File: config.mk
export PLATFORM = asap7
export DESIGN_NAME = wb_port_arbiter
export DESIGN_NICKNAME = d
export VERILOG_FILES = /design/src/rtl/wb_port_arbiter.sv
export SDC_FILE = /design/constraint.sdc
export NUM_CORES = 1
export LEC_CHECK = 0
export BUFFER_PORTS_ARGS = -buffer_cell BUFx2_ASAP7_75t_R
export CORE_AREA = 2 2 13.3 16.3
export CORNER = TC
export DETAILED_ROUTE_END_ITERATION = 16
export DIE_AREA = 0 0 15.3 18.3
export GPL_TIMING_DRIVEN = 0
export PLACE_DENSITY = 0.65
export REMOVE_ABC_BUFFERS = 1
export SLEW_MARGIN = 10
export SYNTH_ARGS = -nofsm -noshare
export SYNTH_HDL_FRONTEND = slang
export SYNTH_SLANG_ARGS = --single-unit
File: constraint.sdc
# times in ps, capacitances in fF
create_clock -name CLK -period 310 [get_ports CLK]
set_clock_uncertainty 5 [all_clocks]
set_input_delay 15.5 -clock CLK [delete_from_list [all_inputs] [get_ports CLK]]
set_output_delay 15.5 -clock CLK [all_outputs]
set_load 2 [all_outputs]
File: src/rtl/wb_port_arbiter.sv
// Register-file write-port arbiter: pipeline writeback vs buffered mult/div results.
// Optional perf counters: define WB_ARB_PERF_EN.
module wb_port_arbiter #(
  parameter int MD_DEPTH   = 2,
  parameter int STARVE_MAX = 4
) (
  input  logic        CLK,
  input  logic        RST,
  input  logic        flush,
  input  logic        pipe_wen,
  input  logic [4:0]  pipe_wsel,
  input  logic [31:0] pipe_wdat,
  input  logic        md_valid,
  input  logic [4:0]  md_wsel,
  input  logic [31:0] md_wdat,
  output logic        md_ready,
  output logic        rf_wen,
  output logic [4:0]  rf_wsel,
  output logic [31:0] rf_wdat,
  output logic        wb_stall
`ifdef WB_ARB_PERF_EN
  ,
  output logic [31:0] perf_stall_cnt,
  output logic [31:0] perf_drain_cnt
`endif
);

  localparam int AW = $clog2(MD_DEPTH);
  localparam int CW = AW + 1;
  localparam int SW = $clog2(STARVE_MAX + 1);

  typedef enum logic [0:0] {
    PIPE_PRI = 1'b0,
    DRAIN    = 1'b1
  } state_t;

  state_t              r_state;
  state_t              w_state_nx;
  logic [AW-1:0]       r_rd_ptr;
  logic [AW-1:0]       r_wr_ptr;
  logic [CW-1:0]       r_count;
  logic [SW-1:0]       r_starve;
  logic [SW-1:0]       w_starve_nx;
  logic [MD_DEPTH-1:0] r_vld;
  logic [4:0]          r_sel [MD_DEPTH];
  logic [31:0]         r_dat [MD_DEPTH];

  logic w_preq;
  logic w_conflict;
  logic w_empty;
  logic w_ready;
  logic w_push;
  logic w_last;
  logic w_pop;
  logic w_grant;
  logic w_stall;
  logic w_starved;

  // Request qualification, WAW hazard detection and buffer status
  always_comb begin
    w_preq     = pipe_wen & ~flush & (pipe_wsel != 5'd0);
    w_conflict = 1'b0;
    for (int i = 0; i < MD_DEPTH; i++) begin
      w_conflict = w_conflict | (r_vld[i] & (r_sel[i] == pipe_wsel));
    end
    w_conflict = w_conflict & w_preq;
    w_empty    = (r_count == CW'(0));
    w_ready    = (r_count < CW'(MD_DEPTH));
    w_push     = md_valid & w_ready & (md_wsel != 5'd0);
    w_last     = (r_count == CW'(1)) & ~w_push;
    w_starved  = w_preq & (r_starve == SW'(STARVE_MAX)) & ~w_empty;
  end

  // Arbitration and next-state decision
  always_comb begin
    w_pop       = 1'b0;
    w_grant     = 1'b0;
    w_stall     = 1'b0;
    w_state_nx  = r_state;
    w_starve_nx = r_starve;
    case (r_state)
      PIPE_PRI: begin
        if (w_conflict || w_starved) begin
          w_pop       = 1'b1;
          w_stall     = 1'b1;
          w_starve_nx = SW'(0);
          // A single-entry drain finishes in the same cycle it starts.
          w_state_nx  = w_last ? PIPE_PRI : DRAIN;
        end else if (w_preq) begin
          w_grant = 1'b1;
          if (w_empty) begin
            w_starve_nx = SW'(0);
          end else if (r_starve == SW'(STARVE_MAX)) begin
            w_starve_nx = r_starve;
          end else begin
            w_starve_nx = r_starve + SW'(1);
          end
        end else if (!w_empty) begin
          w_pop       = 1'b1;
          w_starve_nx = SW'(0);
        end else begin
          w_pop = 1'b0;
        end
      end
      DRAIN: begin
        w_stall = w_preq;
        if (!w_empty) begin
          w_pop       = 1'b1;
          w_state_nx  = w_last ? PIPE_PRI : DRAIN;
          w_starve_nx = w_last ? SW'(0) : r_starve;
        end else begin
          w_state_nx  = PIPE_PRI;
          w_starve_nx = SW'(0);
        end
      end
      default: begin
        w_state_nx  = PIPE_PRI;
        w_starve_nx = SW'(0);
      end
    endcase
  end

  // Write-port mux; everything reads as zero while reset is held
  always_comb begin
    rf_wen  = 1'b0;
    rf_wsel = 5'd0;
    rf_wdat = 32'd0;
    if (RST) begin
      rf_wen = 1'b0;
    end else if (w_pop) begin
      rf_wen  = 1'b1;
      rf_wsel = r_sel[r_rd_ptr];
      rf_wdat = r_dat[r_rd_ptr];
    end else if (w_grant) begin
      rf_wen  = 1'b1;
      rf_wsel = pipe_wsel;
      rf_wdat = pipe_wdat;
    end else begin
      rf_wen = 1'b0;
    end
  end

  assign wb_stall = ~RST & w_stall;
  assign md_ready = ~RST & w_ready;

  // Control state, pointers, occupancy and per-entry valid bits
  always_ff @(posedge CLK) begin
    if (RST) begin
      r_state  <= PIPE_PRI;
      r_rd_ptr <= AW'(0);
      r_wr_ptr <= AW'(0);
      r_count  <= CW'(0);
      r_starve <= SW'(0);
      r_vld    <= '0;
    end else begin
      r_state  <= w_state_nx;
      r_starve <= w_starve_nx;
      r_count  <= r_count + CW'(w_push) - CW'(w_pop);
      if (w_pop) begin
        r_vld[r_rd_ptr] <= 1'b0;
        r_rd_ptr        <= r_rd_ptr + AW'(1);
      end
      if (w_push) begin
        r_vld[r_wr_ptr] <= 1'b1;
        r_wr_ptr        <= r_wr_ptr + AW'(1);
      end
    end
  end

  // Buffer payload storage; validity is tracked by r_vld and r_count
  always_ff @(posedge CLK) begin
    if (!RST && w_push) begin
      r_sel[r_wr_ptr] <= md_wsel;
      r_dat[r_wr_ptr] <= md_wdat;
    end
  end

`ifdef WB_ARB_PERF_EN
  // Stall-cycle and drain-entry counters, free-running modulo 2^32
  always_ff @(posedge CLK) begin
    if (RST) begin
      perf_stall_cnt <= 32'd0;
      perf_drain_cnt <= 32'd0;
    end else begin
      perf_stall_cnt <= perf_stall_cnt + {31'd0, w_stall};
      perf_drain_cnt <= perf_drain_cnt +
                        {31'd0, (r_state == PIPE_PRI) && (w_state_nx == DRAIN)};
    end
  end
`endif

endmodule

==> metrics.log <==
INFO  metric rsz0062_at_grt = true
INFO  metric seq_area_frac_synth = 0.391
INFO  metric vias_per_cell = 6.17
INFO  metric crit_required = 290 ps
INFO  metric first_global_vias = 5,285
INFO  metric area_fraction_in_compound_gates_after_synthesis = 0.292
INFO  metric finalHoldViolCount = 0
INFO  metric worst-path-max-fanout = 7
INFO  metric drtAntennaViolNets = 0
INFO  metric synthToLayoutAreaGrowth = 43.2%
INFO  metric detailedRoute.firstIterationViolations = 108
INFO  metric worst-endpoint-arrival = 360 ps
INFO  metric die_width = 15.3 µm
INFO  metric grt_start_max_net_pins = 34
INFO  metric placement.io_buffers = 118
INFO  metric tightestPinTransition = 144 ps
INFO  metric n_antenna_cell = 0
INFO  metric cts.path.max_buffers = 2
INFO  metric synth_comb_area_leader = compound AO/OA/AOI/OAI gates
INFO  metric yosysMostFrequentCell = AO21x1_ASAP7_75t_R
INFO  metric critPathTopFamily = compound AO/OA/AOI/OAI gates
INFO  metric post-synth-top-area-fraction = 0.391
INFO  metric timing.critical_path.slowest_stage_cell = DFFHQNx1_ASAP7_75t_R
INFO  metric synth_xor_area_frac = 0.0177
INFO  metric clock_tree.htree_level_count = 3
INFO  metric ioPinCount = 119
INFO  metric drive_above_1_share = 0.473
INFO  metric netlist-cell-type-count = 30
INFO  metric critPathMostFrequentCell = BUFx3_ASAP7_75t_R
INFO  metric critical_setup_path_kind = reg -> out
INFO  metric vdd_drop_max = 6.38 mV
INFO  metric yosys_register_bits = 85
INFO  metric wl_per_cell = 1.90 µm
INFO  metric fin_crit_sh = 1.23
INFO  metric maxCapViolations = 0
INFO  metric rr_worst_depth = 9
INFO  metric period_needed = 380 ps
INFO  metric place.gp.congestion = 0.542
INFO  metric worst_slew_margin_rel = 0.551
INFO  metric dieHeight = 18.3 µm
INFO  metric synth_top_cells_by_count = AO21x1_ASAP7_75t_R, NOR2x1_ASAP7_75t_R, DFFHQNx1_ASAP7_75t_R
INFO  metric max_freq = 2.63 GHz
INFO  metric synthCells = 512
INFO  metric hp-class = in -> reg
INFO  metric synth.cell_area = 63.4 µm²
INFO  metric path_depth = 8
INFO  metric nFillCells = 797
INFO  metric numPlacedInstances = 715
INFO  metric critPathLaunch = r_sel[0][2]
INFO  metric clk_transition_reported_paths = 26 ps
INFO  metric worst-path-buf-inv = 3
INFO  metric share_of_synthesized_registers_carrying_an_async_set_or_reset = 0
INFO  metric die_area = 280 µm²
INFO  metric route.detailed.drc = 0
INFO  metric grt.overflow.total = 0
INFO  metric post_detail_place_hpwl = 1110 µm
INFO  metric tritoncts_num_sinks = 85
INFO  metric cts_tree = built
INFO  metric status = finished with violations
INFO  metric final_net_count = 848
INFO  metric power-per-cell-area = 14,300 nW/µm²
INFO  metric clk-insertion-delay-late = 65 ps
INFO  metric synth_fa_ha_area_frac = 0
INFO  metric timing.rr.end = r_dat[1][4]
INFO  metric clock-root-buffer = BUFx4_ASAP7_75t_R
INFO  metric floorplan.initialDensity = 0.402
INFO  metric std_cell_rows = 52
INFO  metric path_cells = XNOR2x2 -> OR4x1 -> OA21x2 -> AOI211x1 -> BUFx3 -> BUFx6f -> AO22x1 -> BUFx3
INFO  metric critPathCaptureType = output pin
INFO  metric core_region = 158 µm²
INFO  metric startpoint_type = flop
INFO  metric yosys_warnings = 1
INFO  metric slew_violations = 0
INFO  metric final.setup.worst_slack = -70.0 ps
INFO  metric grt_pass1_wl = 2600 µm
INFO  metric p_total = 0.00130 W
INFO  metric setup_violations = 59
INFO  metric r2r_start = r_count[1]
INFO  metric dr_total_vias = 5,413
INFO  metric firstDrtPassIters = 3
INFO  metric slowest_delay = 61 ps
INFO  metric post_synth_and_or_nand_nor_area_fraction = 0.222
INFO  metric tritoncts.num_buffers = 9
INFO  metric endpoint = rf_wdat[3]
INFO  metric synthTopCellsByArea = DFFHQNx1_ASAP7_75t_R, AO21x1_ASAP7_75t_R, NOR2x1_ASAP7_75t_R, AO22x2_ASAP7_75t_R, INVx1_ASAP7_75t_R
INFO  metric r2r_slack = -21 ps
INFO  metric grt.total_usage = 0.0717
INFO  metric failed_checks = setup timing
INFO  metric postSynthAreaPerCell = 0.124 µm²
INFO  metric total_wirelength = 1670 µm
INFO  metric synth-main-ff-cell = DFFHQNx1_ASAP7_75t_R
INFO  metric layoutNonFillerInstCount = 878
INFO  metric p_leak = 84.3 nW
INFO  metric yosys.area.top_type = DFFHQNx1_ASAP7_75t_R
==> worst min path at each step <==
stage	from	endpoint	slack (ps)	cells past startpoint
after CTS	md_wsel[0]	r_sel[0][0]	0.2	4
final	md_wsel[3]	r_sel[0][3]	3	4
after floorplan	md_wdat[0]	r_dat[0][0]	19	1
after global routing	md_wsel[0]	r_sel[1][0]	0.7	4
after detailed placement	md_wdat[31]	r_dat[0][31]	37	2
after global placement	md_wdat[20]	r_dat[1][20]	37	2
==> metrics by stage <==
stage	TNS, ps	setup slack [ps]	cell area (µm²)	hold slack [ps]	utilization
2_1_floorplan	-16557	-199	60.7	18.7	-
3_3_place_gp	-25289	-266	72.3	36.9	0.459
3_5_place_dp	-5457	-136	75.2	37.1	0.477
4_1_cts	-2809	-70.2	89.7	0.193	0.569
5_1_grt	-3495	-82.1	90.7	0.721	0.575
6_report	-2835	-70.0	90.7	2.78	0.575
==> cell type report <==
type	count	area (µm²)	area share
timing repair buffer	278	24.6	0.271
clock inverter	5	0.437	0.00482
multi-input combinational	344	34.6	0.381
inverter	51	2.23	0.0246
tap	104	3.03	0.0334
sequential	85	24.8	0.274
clock buffer	11	1.06	0.0117
==> registers in the layout, indices dropped and copies added (netlist names), named ones only <==
| name | cells |
|---|---|
| r_dat | 64 |
| r_sel | 10 |
| r_starve | 3 |
| r_count | 2 |
| r_vld | 2 |
| r_rd_ptr | 1 |
| r_state | 1 |
| r_wr_ptr | 1 |
==> tightest hold or removal path: cells and delay by family <==
kind / cells / cell delay, ps
AO/OA/AOI/OAI: 1 / 20
buffers and inverters: 3 / 53
==> placed cells by master, fill, tap and decap left out, drive strengths merged <==
master and count:
OA21 7, AOI22 1, AND2 6, OR2 4
OA211 1, AND5 3, AO21 122, NOR2 115
OR4 2, AOI211 3, BUF 289, AND3 12
NOR3 1, AO22 37, INV 56, NAND2 4
OAI21 2, NAND3 2, AOI21 3, OA31 1
OA22 1, AO32 1, OR3 2, AND4 4
XOR2 2, XNOR2 5, OR5 3, DFFHQN 85
==> layer usage <==
layer  global-route usage  vias up  routed length (µm)
M1                      -     2242                   -
M5                 0.0311        0                  87
M7                      0        -                   0
M3                  0.143      262                 801
M2                  0.144     2831                 626
M6                      0        0                   0
M4                 0.0330       78                 152
==> power by group <==
group | leakage, nW | switching [W] | internal, W | total [W]
sequential | 19.6 | 0.0000894 | 0.000504 | 0.000593
combinational | 62.9 | 0.000211 | 0.000313 | 0.000524
clock | 1.72 | 0.000116 | 0.0000670 | 0.000183
==> cell families (layout without fill, tap and decap cells) <==
family / count (synthesis) / after routing
DFF: 85 / 85
xor gates and xnor gates: 7 / 7
buffers and inverters: 86 / 345
AOI/OAI and AO/OA: 179 / 179
and+or+nand+nor: 155 / 158
==> repair_timing <==
item,in CTS,in global routing
pin swaps,11,8
hold endpoints to repair,78,4
gates cloned,3,1
gates resized for setup,65,8
setup buffers,25,5
endpoints found under the setup margin,78,72
hold buffers,110,3
Note: power is estimated with default switching activity, not from simulation.
